`src/rtl/maze_if.sv`:
```
// Bus between the pixel-index generator / game controller and the maze renderer.
// A move transfers on any rising edge where move_valid and move_ready are both high; move_valid
// presented while move_ready is low is dropped rather than held, and completion is move_done.
interface maze_if #(
  parameter int IW = 13,
  parameter int AW = 7
);
  logic [IW-1:0] index;
  logic [15:0]   data;
  logic          map_we;
  logic [AW-1:0] map_addr;
  logic          map_din;
  logic          move_valid;
  logic [1:0]    move_dir;
  logic          move_ready;
  logic          move_done;
  logic          move_ok;
  logic          at_goal;

  modport master (
    output index, map_we, map_addr, map_din, move_valid, move_dir,
    input  data, move_ready, move_done, move_ok, at_goal
  );

  modport slave (
    input  index, map_we, map_addr, map_din, move_valid, move_dir,
    output data, move_ready, move_done, move_ok, at_goal
  );
endinterface

```
`src/rtl/maze_renderer.sv`:
```
// Maze pixel source: writable wall bitmap, player sprite and goal cell rendered to RGB565
// through a 2-stage pipeline; player moves via a small check-then-commit FSM.
module maze_renderer #(
  parameter int          SCR_W        = 96,
  parameter int          SCR_H        = 64,
  parameter int          CELL         = 8,
  parameter int          START_COL    = 0,
  parameter int          START_ROW    = 0,
  parameter int          GOAL_COL     = 11,
  parameter int          GOAL_ROW     = 7,
  parameter logic [15:0] WALL_COLOR   = 16'hFFFF,
  parameter logic [15:0] PATH_COLOR   = 16'h0000,
  parameter logic [15:0] PLAYER_COLOR = 16'h07E0,
  parameter logic [15:0] GOAL_COLOR   = 16'h001F
) (
  input  logic       clk,
  input  logic       rst_n,
  maze_if.slave      bus,
  output logic [1:0] dbg_state_o
);
  localparam int GW    = SCR_W / CELL;
  localparam int GH    = SCR_H / CELL;
  localparam int NCELL = GW * GH;
  localparam int NPIX  = SCR_W * SCR_H;
  localparam int AW    = $clog2(NCELL);
  localparam int CW    = $clog2(SCR_W);
  localparam int RW    = $clog2(SCR_H);
  localparam int GCW   = $clog2(GW);
  localparam int GRW   = $clog2(GH);
  localparam int CSH   = $clog2(CELL);

  typedef enum logic [1:0] {S_IDLE = 2'd0, S_CHECK = 2'd1, S_DONE = 2'd2} state_t;

  state_t           state_q, state_d;
  logic [1:0]       dir_q, dir_d;
  logic             acc_q, acc_d;
  logic [GCW-1:0]   tcol_q, tcol_d, pcol_q, pcol_d;
  logic [GRW-1:0]   trow_q, trow_d, prow_q, prow_d;
  logic [NCELL-1:0] map_q;
  logic [CW-1:0]    col_q;
  logic [RW-1:0]    row_q;
  logic             oor_q;
  logic [15:0]      data_q, data_d;
  logic [GCW-1:0]   s2_cc;
  logic [GRW-1:0]   s2_cr;
  logic [AW-1:0]    s2_addr, t_addr;
  logic             off_grid;

  // Map write port; addresses past the grid are dropped.
  always_ff @(posedge clk or negedge rst_n) begin
    if (!rst_n) begin
      map_q <= '0;
    end else if (bus.map_we && (32'(bus.map_addr) < NCELL)) begin
      map_q[bus.map_addr] <= bus.map_din;
    end
  end

  // Stage 1: split the linear index into pixel column/row.
  always_ff @(posedge clk or negedge rst_n) begin
    if (!rst_n) begin
      col_q <= '0;
      row_q <= '0;
      oor_q <= 1'b0;
    end else begin
      col_q <= CW'(32'(bus.index) % SCR_W);
      row_q <= RW'(32'(bus.index) / SCR_W);
      oor_q <= (32'(bus.index) >= NPIX);
    end
  end

  // Stage 2: colour from live player position and map contents.
  assign s2_cc   = GCW'(col_q >> CSH);
  assign s2_cr   = GRW'(row_q >> CSH);
  assign s2_addr = AW'(32'(s2_cr) * GW + 32'(s2_cc));

  always_comb begin
    data_d = PATH_COLOR;
    if (oor_q) begin
      data_d = PATH_COLOR;
    end else if ((s2_cc == pcol_q) && (s2_cr == prow_q)) begin
      data_d = PLAYER_COLOR;
    end else if ((s2_cc == GCW'(GOAL_COL)) && (s2_cr == GRW'(GOAL_ROW))) begin
      data_d = GOAL_COLOR;
    end else if (map_q[s2_addr]) begin
      data_d = WALL_COLOR;
    end
  end

  always_ff @(posedge clk or negedge rst_n) begin
    if (!rst_n) begin
      data_q <= '0;
    end else begin
      data_q <= data_d;
    end
  end

  // Move FSM state and datapath registers.
  always_ff @(posedge clk or negedge rst_n) begin
    if (!rst_n) begin
      state_q <= S_IDLE;
      dir_q   <= 2'd0;
      acc_q   <= 1'b0;
      tcol_q  <= GCW'(START_COL);
      trow_q  <= GRW'(START_ROW);
      pcol_q  <= GCW'(START_COL);
      prow_q  <= GRW'(START_ROW);
    end else begin
      state_q <= state_d;
      dir_q   <= dir_d;
      acc_q   <= acc_d;
      tcol_q  <= tcol_d;
      trow_q  <= trow_d;
      pcol_q  <= pcol_d;
      prow_q  <= prow_d;
    end
  end

  always_comb begin
    state_d        = state_q;
    dir_d          = dir_q;
    acc_d          = acc_q;
    tcol_d         = tcol_q;
    trow_d         = trow_q;
    pcol_d         = pcol_q;
    prow_d         = prow_q;
    off_grid       = 1'b0;
    t_addr         = '0;
    bus.move_ready = 1'b0;
    bus.move_done  = 1'b0;
    bus.move_ok    = 1'b0;
    case (state_q)
      S_IDLE: begin
        bus.move_ready = 1'b1;
        if (bus.move_valid) begin
          dir_d   = bus.move_dir;
          state_d = S_CHECK;
        end
      end
      S_CHECK: begin
        tcol_d = pcol_q;
        trow_d = prow_q;
        case (dir_q)
          2'd0: if (prow_q == '0) off_grid = 1'b1; else trow_d = prow_q - 1'b1;
          2'd1: if (prow_q == GRW'(GH - 1)) off_grid = 1'b1; else trow_d = prow_q + 1'b1;
          2'd2: if (pcol_q == '0) off_grid = 1'b1; else tcol_d = pcol_q - 1'b1;
          default: if (pcol_q == GCW'(GW - 1)) off_grid = 1'b1; else tcol_d = pcol_q + 1'b1;
        endcase
        t_addr  = AW'(32'(trow_d) * GW + 32'(tcol_d));
        acc_d   = !off_grid && !map_q[t_addr];
        state_d = S_DONE;
      end
      S_DONE: begin
        bus.move_done = 1'b1;
        bus.move_ok   = acc_q;
        if (acc_q) begin
          pcol_d = tcol_q;
          prow_d = trow_q;
        end
        state_d = S_IDLE;
      end
      default: state_d = S_IDLE;
    endcase
  end

  assign bus.data     = data_q;
  assign bus.at_goal  = (pcol_q == GCW'(GOAL_COL)) && (prow_q == GRW'(GOAL_ROW));
  assign dbg_state_o  = state_q;
endmodule

```
`src/flat_wrapper.sv`:
```
// flat-port wrapper written by rule: the top's interface ports become plain ports
module maze_renderer_flat 
#(
  parameter int          SCR_W        = 96,
  parameter int          SCR_H        = 64,
  parameter int          CELL         = 8,
  parameter int          START_COL    = 0,
  parameter int          START_ROW    = 0,
  parameter int          GOAL_COL     = 11,
  parameter int          GOAL_ROW     = 7,
  parameter logic [15:0] WALL_COLOR   = 16'hFFFF,
  parameter logic [15:0] PATH_COLOR   = 16'h0000,
  parameter logic [15:0] PLAYER_COLOR = 16'h07E0,
  parameter logic [15:0] GOAL_COLOR   = 16'h001F
)
  (clk, rst_n, dbg_state_o, bus_index, bus_map_we, bus_map_addr, bus_map_din, bus_move_valid, bus_move_dir, bus_data, bus_move_ready, bus_move_done, bus_move_ok, bus_at_goal);
  maze_if bus_i ();
  input  logic clk;
  input  logic rst_n;
  output logic [1:0] dbg_state_o;
  input wire logic [$bits(bus_i.index)-1:0] bus_index;
  input wire logic [$bits(bus_i.map_we)-1:0] bus_map_we;
  input wire logic [$bits(bus_i.map_addr)-1:0] bus_map_addr;
  input wire logic [$bits(bus_i.map_din)-1:0] bus_map_din;
  input wire logic [$bits(bus_i.move_valid)-1:0] bus_move_valid;
  input wire logic [$bits(bus_i.move_dir)-1:0] bus_move_dir;
  output wire logic [$bits(bus_i.data)-1:0] bus_data;
  output wire logic [$bits(bus_i.move_ready)-1:0] bus_move_ready;
  output wire logic [$bits(bus_i.move_done)-1:0] bus_move_done;
  output wire logic [$bits(bus_i.move_ok)-1:0] bus_move_ok;
  output wire logic [$bits(bus_i.at_goal)-1:0] bus_at_goal;
  assign bus_i.index = bus_index;
  assign bus_i.map_we = bus_map_we;
  assign bus_i.map_addr = bus_map_addr;
  assign bus_i.map_din = bus_map_din;
  assign bus_i.move_valid = bus_move_valid;
  assign bus_i.move_dir = bus_move_dir;
  assign bus_data = bus_i.data;
  assign bus_move_ready = bus_i.move_ready;
  assign bus_move_done = bus_i.move_done;
  assign bus_move_ok = bus_i.move_ok;
  assign bus_at_goal = bus_i.at_goal;
  maze_renderer #(.SCR_W(SCR_W), .SCR_H(SCR_H), .CELL(CELL), .START_COL(START_COL), .START_ROW(START_ROW), .GOAL_COL(GOAL_COL), .GOAL_ROW(GOAL_ROW), .WALL_COLOR(WALL_COLOR), .PATH_COLOR(PATH_COLOR), .PLAYER_COLOR(PLAYER_COLOR), .GOAL_COLOR(GOAL_COLOR)) u_core (.clk(clk), .rst_n(rst_n), .bus(bus_i), .dbg_state_o(dbg_state_o));
endmodule
```
`config.mk`:
```
export PLATFORM = asap7
export DESIGN_NAME = maze_renderer_flat
export DESIGN_NICKNAME = d
export VERILOG_FILES = /design/src/rtl/maze_if.sv /design/src/rtl/maze_renderer.sv /design/src/flat_wrapper.sv
export SDC_FILE = /design/constraint.sdc
export NUM_CORES = 1
export LEC_CHECK = 0
export BUFFER_PORTS_ARGS = -buffer_cell BUFx4_ASAP7_75t_R
export CORE_MARGIN = 3
export CORE_UTILIZATION = 57
export CORNER = TC
export CTS_CLUSTER_SIZE = 8
export DETAILED_ROUTE_END_ITERATION = 8
export GPL_TIMING_DRIVEN = 0
export PLACE_DENSITY_LB_ADDON = 0.15
export REMOVE_ABC_BUFFERS = 1
export SETUP_SLACK_MARGIN = 30.0
export SLEW_MARGIN = 10
export SYNTH_ARGS = -nofsm -noshare
export SYNTH_HDL_FRONTEND = slang
export SYNTH_SLANG_ARGS = --single-unit
```
`constraint.sdc`:
```
# times in ps, capacitances in fF
create_clock -name clk -period 543 [get_ports clk]
set_clock_uncertainty 10 [all_clocks]
set_input_delay 27.15 -clock clk [delete_from_list [all_inputs] [get_ports clk]]
set_output_delay 27.15 -clock clk [all_outputs]
set_load 2 [all_outputs]
```
==> results of run 1 <==
-- metrics by stage --
step	util [%]	TNS [ps]	cell area, um^2
after floorplan	-	-365.2	137.4
after global placement	60.52	-932.5	145.4
after detailed placement	61.48	-438.2	147.7
after CTS	66.47	0	159.7
after global routing	66.53	-13.71	159.8
final	66.53	0	159.8
-- path summary, 6_finish.rpt --
kind,start,to,slack [ps],cells past startpoint
max,u_core.dir_q[0],u_core.acc_q,3,16
min,rst_n,u_core.map_q[94],2,5
max reg2reg,u_core.dir_q[0],u_core.acc_q,3,16
min reg2reg,u_core.tcol_q[2],u_core.tcol_q[2],53,1
max in group asynchronous,rst_n,u_core.col_q[6],441,5
min in group clk,bus_map_addr[3],u_core.map_q[48],3,4
-- worst max-delay path, stage by stage (launching register included) --
cell and delay [ps]:
DFFASRHQNx1 56, BUFx3 24, BUFx6f 18, BUFx12f 18, AND3x4 28, AOI221x1 16, AO31x2 34, AND2x4 21
XNOR2x2 36, FAx1 55, BUFx3 28, BUFx6f 19, AND2x4 22, AO33x2 39, OR5x1 46, AO32x1 32
OA31x2 27
-- cells by family (layout without fill, tap and decap cells) --
family	Yosys count	after routing	synth area share, %
AO/OA/AOI/OAI	285	286	22.24
XOR/XNOR	21	21	2.405
adder cells (fa/ha/maj)	5	5	0.5727
buffers and inverters	200	259	8.767
flip-flops	126	126	34.11
other	1	126	0.03124
AND/OR/NAND/NOR	499	499	31.87
-- Yosys cell counts (4+ instances only) --
cell	instances	share of area [%]
BUFx2	96	5.0
XNOR2x2	16	1.8
AND3x1	105	6.6
OR2x2	6	0.37
OA21x2	22	1.6
OR3x1	39	2.4
AND4x1	11	0.80
AOI21x1	12	1.0
OR5x1	5	0.42
OAI21x1	5	0.42
BUFx3	4	0.25
DFFASRHQNx1	126	34
AND2x2	123	7.7
AO33x2	7	0.73
AO221x1	25	2.6
INVx1	92	2.9
BUFx6f	4	0.42
AO31x2	5	0.83
AO32x1	4	0.33
AO21x1	130	8.1
NAND2x1	107	6.7
OA211x2	65	5.4
NOR2x1	73	4.6
OR4x1	23	1.7
XOR2x2	5	0.57
-- layout by cell type (no fill, tap or decap), types with 16 or more instances in the layout --
master / count
OA21x2: 22
NAND2x1: 107
XNOR2x2: 16
OR3x1: 39
AO21x1: 129
BUFx4: 46
BUFx10: 19
BUFx3: 26
AND3x1: 103
OR4x1: 23
TIEHIx1: 126
BUFx2: 47
NOR2x1: 73
INVx1: 90
DFFASRHQNx1: 126
OA211x2: 65
AO221x1: 25
AND2x2: 119
-- report_power, final --
| part | switching, uW | leakage, uW | total [uW] | internal [uW] |
|---|---|---|---|---|
| Combinational | 517 | 0.0911 | 1050 | 537 |
| Clock | 126 | 0.00709 | 286 | 161 |
| Sequential | 46.9 | 0.0225 | 336 | 289 |
| Total | 689 | 0.121 | 1680 | 987 |
-- metal layers --
layer  track usage, %  routed length (um)
M7                  0                   0
M6                  0                   0
M5              1.968                  92
M4              2.532                 495
M3              17.93                1752
M2              19.56                1160
-- repair_timing --
| item | 4_1_cts | 5_1_grt |
|---|---|---|
| pin swaps | 3 | 0 |
| gates resized for setup | 15 | 0 |
| hold endpoints to repair | 58 | 2 |
| cloned | 1 | 0 |
| hold buffers | 44 | 2 |
| setup buffers | 30 | 0 |
| endpoints found under the setup margin | 4 | 1 |
-- registers in the layout, indices dropped and copies added, names as in the netlist --
| register | cells |
|---|---|
| u_core.col_q | 4 |
| u_core.row_q | 3 |
| u_core.tcol_q | 4 |
| u_core.pcol_q | 4 |
| u_core.dir_q | 2 |
| u_core.prow_q | 3 |
| u_core.bus.data | 3 |
| u_core.map_q | 96 |
| u_core.oor_q | 1 |
| u_core.dbg_state_o | 2 |
| u_core.acc_q | 1 |
| u_core.trow_q | 3 |
-- area by class of cell --
type | count | area share [%]
Tie cell | 126 | 3.449
Clock buffer | 21 | 2.500
Clock inverter | 11 | 0.6296
Sequential cell | 126 | 29.89
Timing Repair Buffer | 132 | 8.276
Multi-Input combinational cell | 811 | 50.49
Inverter | 95 | 2.682
Tap cell | 114 | 2.080
==> impl_metrics.env, run 1 <==
export IMPL_start_util_pct=58.30
export IMPL_end_kind="register"
export IMPL_ys_seq_elements=126
export IMPL_dp_hpwl_um=2271
export IMPL_clk_pin_slew_ps=16
export IMPL_syn_area_um2=140.0
export IMPL_wl_um=3501
export IMPL_period_needed_ps=540.4
export IMPL_cts_buffer_depth=2
export IMPL_finalSetupViolations=0
export IMPL_htree_num_levels=4
export IMPL_vias_per_cell=7.850
export IMPL_grt_pass1_vias=9903
export IMPL_final_nets=1338
export IMPL_hold_ws_ps=1.913
export IMPL_io_buffer_count=45
export IMPL_wl_per_cell_um=2.438
export IMPL_rsz0062_at_grt="yes"
export IMPL_cellLeakagePower_uw=0.1207
export IMPL_status="finished clean"
export IMPL_slew_violations=0
export IMPL_synth_async_sr_flop_share_pct=100.0
export IMPL_power_density_mw_per_mm2=10490
export IMPL_tritoncts="built"
export IMPL_seq_area_um2=47.76
export IMPL_cp_max_fo=8
export IMPL_antenna_left=0
export IMPL_max_clock_freq_mhz=1850
export IMPL_worst_pin_slew_ps=213.0
export IMPL_fin_ws_ps=2.572
export IMPL_multi_input_area_um2=80.69
export IMPL_path_class="reg2reg"
export IMPL_io_pins=49
export IMPL_fillCellCount=1379
export IMPL_diodes=0
export IMPL_gp_congestion=0.5772
export IMPL_hold_viol_final=0
export IMPL_die_h_um=21.67
export IMPL_row_count=57
export IMPL_synth_cell_types=41
export IMPL_finalPower_uw=1676
export IMPL_grt_use_total_pct=8.677
export IMPL_dieArea_um2=469.7
export IMPL_yosysWarningCount=1
export IMPL_drc=0
export IMPL_peakVddDrop_uv=7406
export IMPL_synth_top_flop_cell="DFFASRHQNx1"
export IMPL_num_vias=11270
export IMPL_synth_avg_cell_area_um2=0.1232
export IMPL_stdcell_count=1436
export IMPL_drt_initial_drc_count=301
export IMPL_syn_inst=1137
export IMPL_startpoint_type="register"
export IMPL_die_w_um=21.67
export IMPL_clock_latency_ps=86
export IMPL_cts_buffers=17
export IMPL_max_cap_violations=0
export IMPL_yosysSeqAreaShare_pct=34.11
export IMPL_relSlewSlack_pct=33.42
export IMPL_holdCritPathClass="in2async"
export IMPL_cp_arrival_ps=607
export IMPL_drt_pass1_iterations=4
export IMPL_fin_crit_sh_pct=99.53
export IMPL_grt_max_degree=97
export IMPL_drive_above_1_share_pct=32.75
export IMPL_grt_pass1_wl_um=5331
export IMPL_cts_sinks=126
export IMPL_cts_root_buf="BUFx4"
export IMPL_grt_remaining_overflow=0
export IMPL_cp_required_ps=609
export IMPL_core_um2=240.2
export IMPL_numPlacedInstances=1327
export IMPL_area_growth_synth_to_final_pct=14.12
export IMPL_place_ws_ps=-181.8
Power figures use the tool's default switching activity.
==> run 2, diff against run 1 <==
GPL_TIMING_DRIVEN = not set   (was 0)
==> run 2 against run 1 <==
Net effect:
- register-to-register slack improved by 36 ps
- fmax increased by 7.2%
- clock power decreased by 2%
- final area decreased by 1.2%
- cell count decreased by 0.35%
- worst setup slack improved by 36 ps
- global-route usage decreased by 0.17 points
- count of clock-buffer cells in the layout decreased by 1
- sequential power about the same
- first-iteration DRC count increased by 1.0%
- wire length decreased by 1.1%
- critical endpoint unchanged
- highest routed layer unchanged
==> impl_metrics.env, run 2 (synthesized netlist as in run 1, its figures left out) <==
export IMPL_cp_slowest_stage_delay_ps=83
export IMPL_row_count=57
export IMPL_drt_pass1_iterations=4
export IMPL_peakVddDrop_uv=7045
export IMPL_holdCritPathClass="in2reg"
export IMPL_cpMostUsedCell="BUFx3"
export IMPL_antenna_left=0
export IMPL_fillCellCount=1389
export IMPL_drt_initial_drc_count=304
export IMPL_die_h_um=21.67
export IMPL_io_buffer_count=45
export IMPL_vias_per_cell=7.897
export IMPL_path_class="reg2reg"
export IMPL_drc=0
export IMPL_cts_buffer_depth=2
export IMPL_largest_register="u_core.map_q"
export IMPL_core_um2=240.2
export IMPL_dr_wl_m4_um=439
export IMPL_dp_hpwl_um=2318
export IMPL_hold_viol_final=0
export IMPL_cts_root_buf="BUFx4"
export IMPL_drive_above_1_share_pct=32.42
export IMPL_finalSetupViolations=0
export IMPL_m2Wirelength_um=1190
export IMPL_cellLeakagePower_uw=0.1178
export IMPL_cp_arrival_ps=570
export IMPL_rsz0062_at_grt="no"
export IMPL_io_pins=49
export IMPL_holdPathStages=5
export IMPL_grt_remaining_overflow=0
export IMPL_slew_violations=0
export IMPL_grt_pass1_wl_um=5271
export IMPL_wl_um=3463
export IMPL_grt_pass1_vias=9773
export IMPL_cp_required_ps=609
export IMPL_crit_chain="BUFx3, AND4x1, OAI21x1, OA21x2, BUFx3, AND2x2, AO221x1, OA211x2, OR3x1, AO32x1, OA31x2"
export IMPL_start_util_pct=58.30
export IMPL_power_density_mw_per_mm2=10370
export IMPL_status="finished clean"
export IMPL_final_common_cell="AO21x1"
export IMPL_wl_m3_um=1758
export IMPL_layout_common_cells="AO21x1, DFFASRHQNx1, TIEHIx1"
export IMPL_clock_latency_ps=87
export IMPL_grt_use_total_pct=8.506
export IMPL_relSlewSlack_pct=24.06
export IMPL_slowest_stage="DFFASRHQNx1"
export IMPL_end_kind="register"
export IMPL_max_clock_freq_mhz=1983
export IMPL_final_cell_area_um2=157.9
export IMPL_reg2regPathDepth=11
export IMPL_ff2ff_setup_slack_ps=39
export IMPL_final_nets=1333
export IMPL_wl_per_cell_um=2.420
export IMPL_max_cap_violations=0
export IMPL_tritoncts="built"
export IMPL_worst_pin_slew_ps=243.0
export IMPL_cts_sinks=126
export IMPL_num_vias=11300
export IMPL_tns_ps=0
export IMPL_largest_reg_flops=96
export IMPL_grt_max_degree=97
export IMPL_clk_pin_slew_ps=16
export IMPL_diodes=0
export IMPL_dieArea_um2=469.7
export IMPL_htree_num_levels=4
export IMPL_period_needed_ps=504.2
export IMPL_area_growth_synth_to_final_pct=12.79
export IMPL_cp_max_fo=33
export IMPL_gp_congestion=0.5766
export IMPL_fin_crit_sh_pct=92.86
export IMPL_die_w_um=21.67
export IMPL_startpoint_type="register"
export IMPL_dpl_instance_area_um2=147.8
export IMPL_cts_buffers=17
[run 2: area by class of cell]
class,count,area (um^2),share of cell area [%]
timing repair buffer,128,11.61,7.349
multi-input combinational,810,80.60,51.03
clock buffer,20,3.820,2.419
inverter,95,4.257,2.696
sequential,126,47.76,30.24
tie,126,5.511,3.490
tap,114,3.324,2.105
clock inverter,12,1.050,0.6647
[run 2: timing repair]
item	in CTS	in global routing
setup buffers	5	4
pin swaps	1	5
setup endpoints to repair	1	1
hold buffers	49	1
hold endpoints to repair	89	1
[run 2: final timing paths]
check / endpoint / start
hold reg to reg: u_core.tcol_q[2] / u_core.tcol_q[2]
setup reg to reg: u_core.acc_q / u_core.pcol_q[1]
hold / removal: u_core.col_q[5] / bus_index[5]
min in group asynchronous: u_core.map_q[54] / rst_n
max in group asynchronous: u_core.map_q[80] / rst_n
setup / recovery: u_core.acc_q / u_core.pcol_q[1]
[run 2: through the flow]
stage / setup WS (ps) / power [uW] / hold WS (ps) / util, % / std cells
after floorplan: -109.7 / 1062 / -4.013 / - / 1157
after global placement: -14.39 / 1264 / 30.03 / 61.52 / 1340
after detailed placement: -28.80 / 1269 / 30.08 / 61.52 / 1340
after CTS: 31.25 / 1578 / 1.007 / 65.28 / 1426
after global routing: 28.19 / 1681 / 0.6704 / 65.76 / 1431
final: 38.78 / 1637 / 3.936 / 65.76 / 1431
[run 2: power by group]
group	switching [uW]	internal, uW	total (uW)
Combinational	501	519	1020
Clock	126	155	281
Sequential	47.4	289	337
Total	674	963	1640
[run 2: critical path: cells and delay by family (launching register included)]
| kind | cells | cell delay, ps |
|---|---|---|
| AOI/OAI and AO/OA | 6 | 194 |
| buffers and inverters | 2 | 98 |
| DFF | 1 | 83 |
| and+or+nand+nor | 3 | 97 |
[run 2: routing by layer]
| layer | part of all wire, % | GRT usage (%) |
|---|---|---|
| M2 | 34 | 19.61 |
| M3 | 51 | 17.60 |
| M4 | 13 | 2.160 |
| M5 | 2.2 | 1.737 |
| M6 | 0 | 0 |
| M7 | 0 | 0 |
==> run 3, diff against run 2 <==
HOLD_SLACK_MARGIN = 10.0   (was not set)
PLACE_DENSITY = 0.84   (was not set)
PLACE_DENSITY_LB_ADDON = not set   (was 0.15)
==> run 3 against run 2 <==
Net effect:
- sequential power barely moved
- register-to-register slack got worse by 5 ps
- power rose by 0.76%
- clock power rose by 2%
- worst setup slack got worse by 4.8 ps
- first-iteration DRC count rose by 60%
- final area rose by 0.30%
- non-clock buffer count rose by 10
- largest cell class unchanged
==> impl_metrics.env, run 3 (synthesized netlist as in run 1, its figures left out) <==
export IMPL_final_util_pct=65.96
export IMPL_antenna_left=0
export IMPL_tritoncts="built"
export IMPL_hold_ws_ps=9.373
export IMPL_fillCellCount=1250
export IMPL_max_cap_violations=0
export IMPL_vias_per_cell=7.949
export IMPL_io_buffer_count=45
export IMPL_start_util_pct=58.30
export IMPL_wl_um=3458
export IMPL_final_nets=1343
export IMPL_seq_area_um2=47.76
export IMPL_hold_viol_final=0
export IMPL_clock_latency_ps=86
export IMPL_finalSetupViolations=0
export IMPL_wl_per_cell_um=2.400
export IMPL_drive_above_1_share_pct=32.71
export IMPL_largest_register="u_core.map_q"
export IMPL_slew_violations=0
export IMPL_max_clock_freq_mhz=1965
export IMPL_clk_pin_slew_ps=15
export IMPL_period_needed_ps=509.0
export IMPL_die_w_um=21.67
export IMPL_end_kind="register"
export IMPL_row_count=57
export IMPL_cp_max_fo=4
export IMPL_area_growth_synth_to_final_pct=13.13
export IMPL_htree_num_levels=4
export IMPL_cts_buffers=17
export IMPL_grt_max_degree=97
export IMPL_stdcell_count=1441
export IMPL_holdCritPathClass="in2async"
export IMPL_grt_pass1_vias=10000
export IMPL_grt_remaining_overflow=0
export IMPL_drc=0
export IMPL_largest_reg_flops=96
export IMPL_drt_pass1_iterations=4
export IMPL_status="finished clean"
export IMPL_layout_common_cells="AO21x1, DFFASRHQNx1, TIEHIx1"
export IMPL_io_pins=49
export IMPL_cp_required_ps=609
export IMPL_path_class="reg2reg"
export IMPL_grt_pass1_wl_um=5334
export IMPL_dieArea_um2=469.7
export IMPL_cts_buffer_depth=2
export IMPL_gp_congestion=0.5925
export IMPL_relSlewSlack_pct=30.28
export IMPL_drt_initial_drc_count=485
export IMPL_peakVddDrop_uv=7785
export IMPL_worst_pin_slew_ps=223.1
export IMPL_numPlacedInstances=1344
export IMPL_cellLeakagePower_uw=0.1184
export IMPL_core_um2=240.2
export IMPL_cts_root_buf="BUFx4"
export IMPL_power_density_mw_per_mm2=10410
export IMPL_multi_input_area_um2=80.35
export IMPL_cp_arrival_ps=575
export IMPL_num_vias=11450
export IMPL_grt_use_total_pct=8.582
export IMPL_rsz0062_at_grt="yes"
export IMPL_final_common_cell="AO21x1"
export IMPL_fin_crit_sh_pct=93.74
export IMPL_cts_sinks=126
export IMPL_diodes=0
export IMPL_dp_hpwl_um=2341
export IMPL_die_h_um=21.67
export IMPL_startpoint_type="register"
[run 3: through the flow]
step	setup slack [ps]	power, uW	area [um^2]	setup TNS (ps)
after floorplan	-109.7	1062	137.4	-365.2
after global placement	1.448	1268	148.0	0
after detailed placement	-11.38	1273	148.0	-11.38
after CTS	36.95	1587	157.6	0
after global routing	24.55	1691	158.4	0
final	34.02	1650	158.4	0
[run 3: layer usage]
metal | vias up | GRT usage, % | wire (um)
M1 | 4140 | - | -
M2 | 6252 | 19.46 | 1094
M3 | 984 | 18.19 | 1798
M4 | 76 | 2.338 | 507
M5 | 2 | 1.389 | 57
M6 | 0 | 0 | 0
M7 | - | 0 | 0
[run 3: path summary, 6_finish.rpt]
kind	from	end	slack [ps]	cells after the start
worst max-delay path	u_core.dir_q[0]	u_core.acc_q	34	13
max in group asynchronous	rst_n	u_core.map_q[39]	429	5
worst max register to register	u_core.dir_q[0]	u_core.acc_q	34	13
worst min register to register	u_core.oor_q	u_core.bus.data[10]	52	1
min in group clk	bus_move_dir[1]	u_core.dir_q[1]	14	5
worst min-delay path	rst_n	u_core.tcol_q[0]	9	5
[run 3: repair_timing]
action,in CTS,in global routing
hold buffers,57,0
pin swaps,1,5
setup buffers,4,4
endpoints found under the hold margin,65,0
endpoints found under the setup margin,1,1
gates resized for setup,0,8
[run 3: layout make-up]
type | instances | area share, %
clock buffer | 21 | 2.540
clock inverter | 11 | 0.6259
inverter | 95 | 2.688
multi-input combinational | 810 | 50.72
sequential | 126 | 30.15
tap | 114 | 2.098
tie | 126 | 3.479
timing repair buffer | 138 | 7.694
[run 3: critical path: stages (launching register included)]
cell,delay [ps]
DFFASRHQNx1,62
BUFx3,28
AND3x4,29
AOI221x1,18
AO31x2,35
AND2x4,21
XNOR2x2,37
FAx1,59
BUFx3,31
AND2x4,23
AO33x2,38
OR5x1,47
AO32x1,33
OA31x2,28
[run 3: power by group]
part	total (uW)	switching, uW	internal [uW]
clock	287	125	162
sequential	334	44.9	289
combinational	1030	504	525
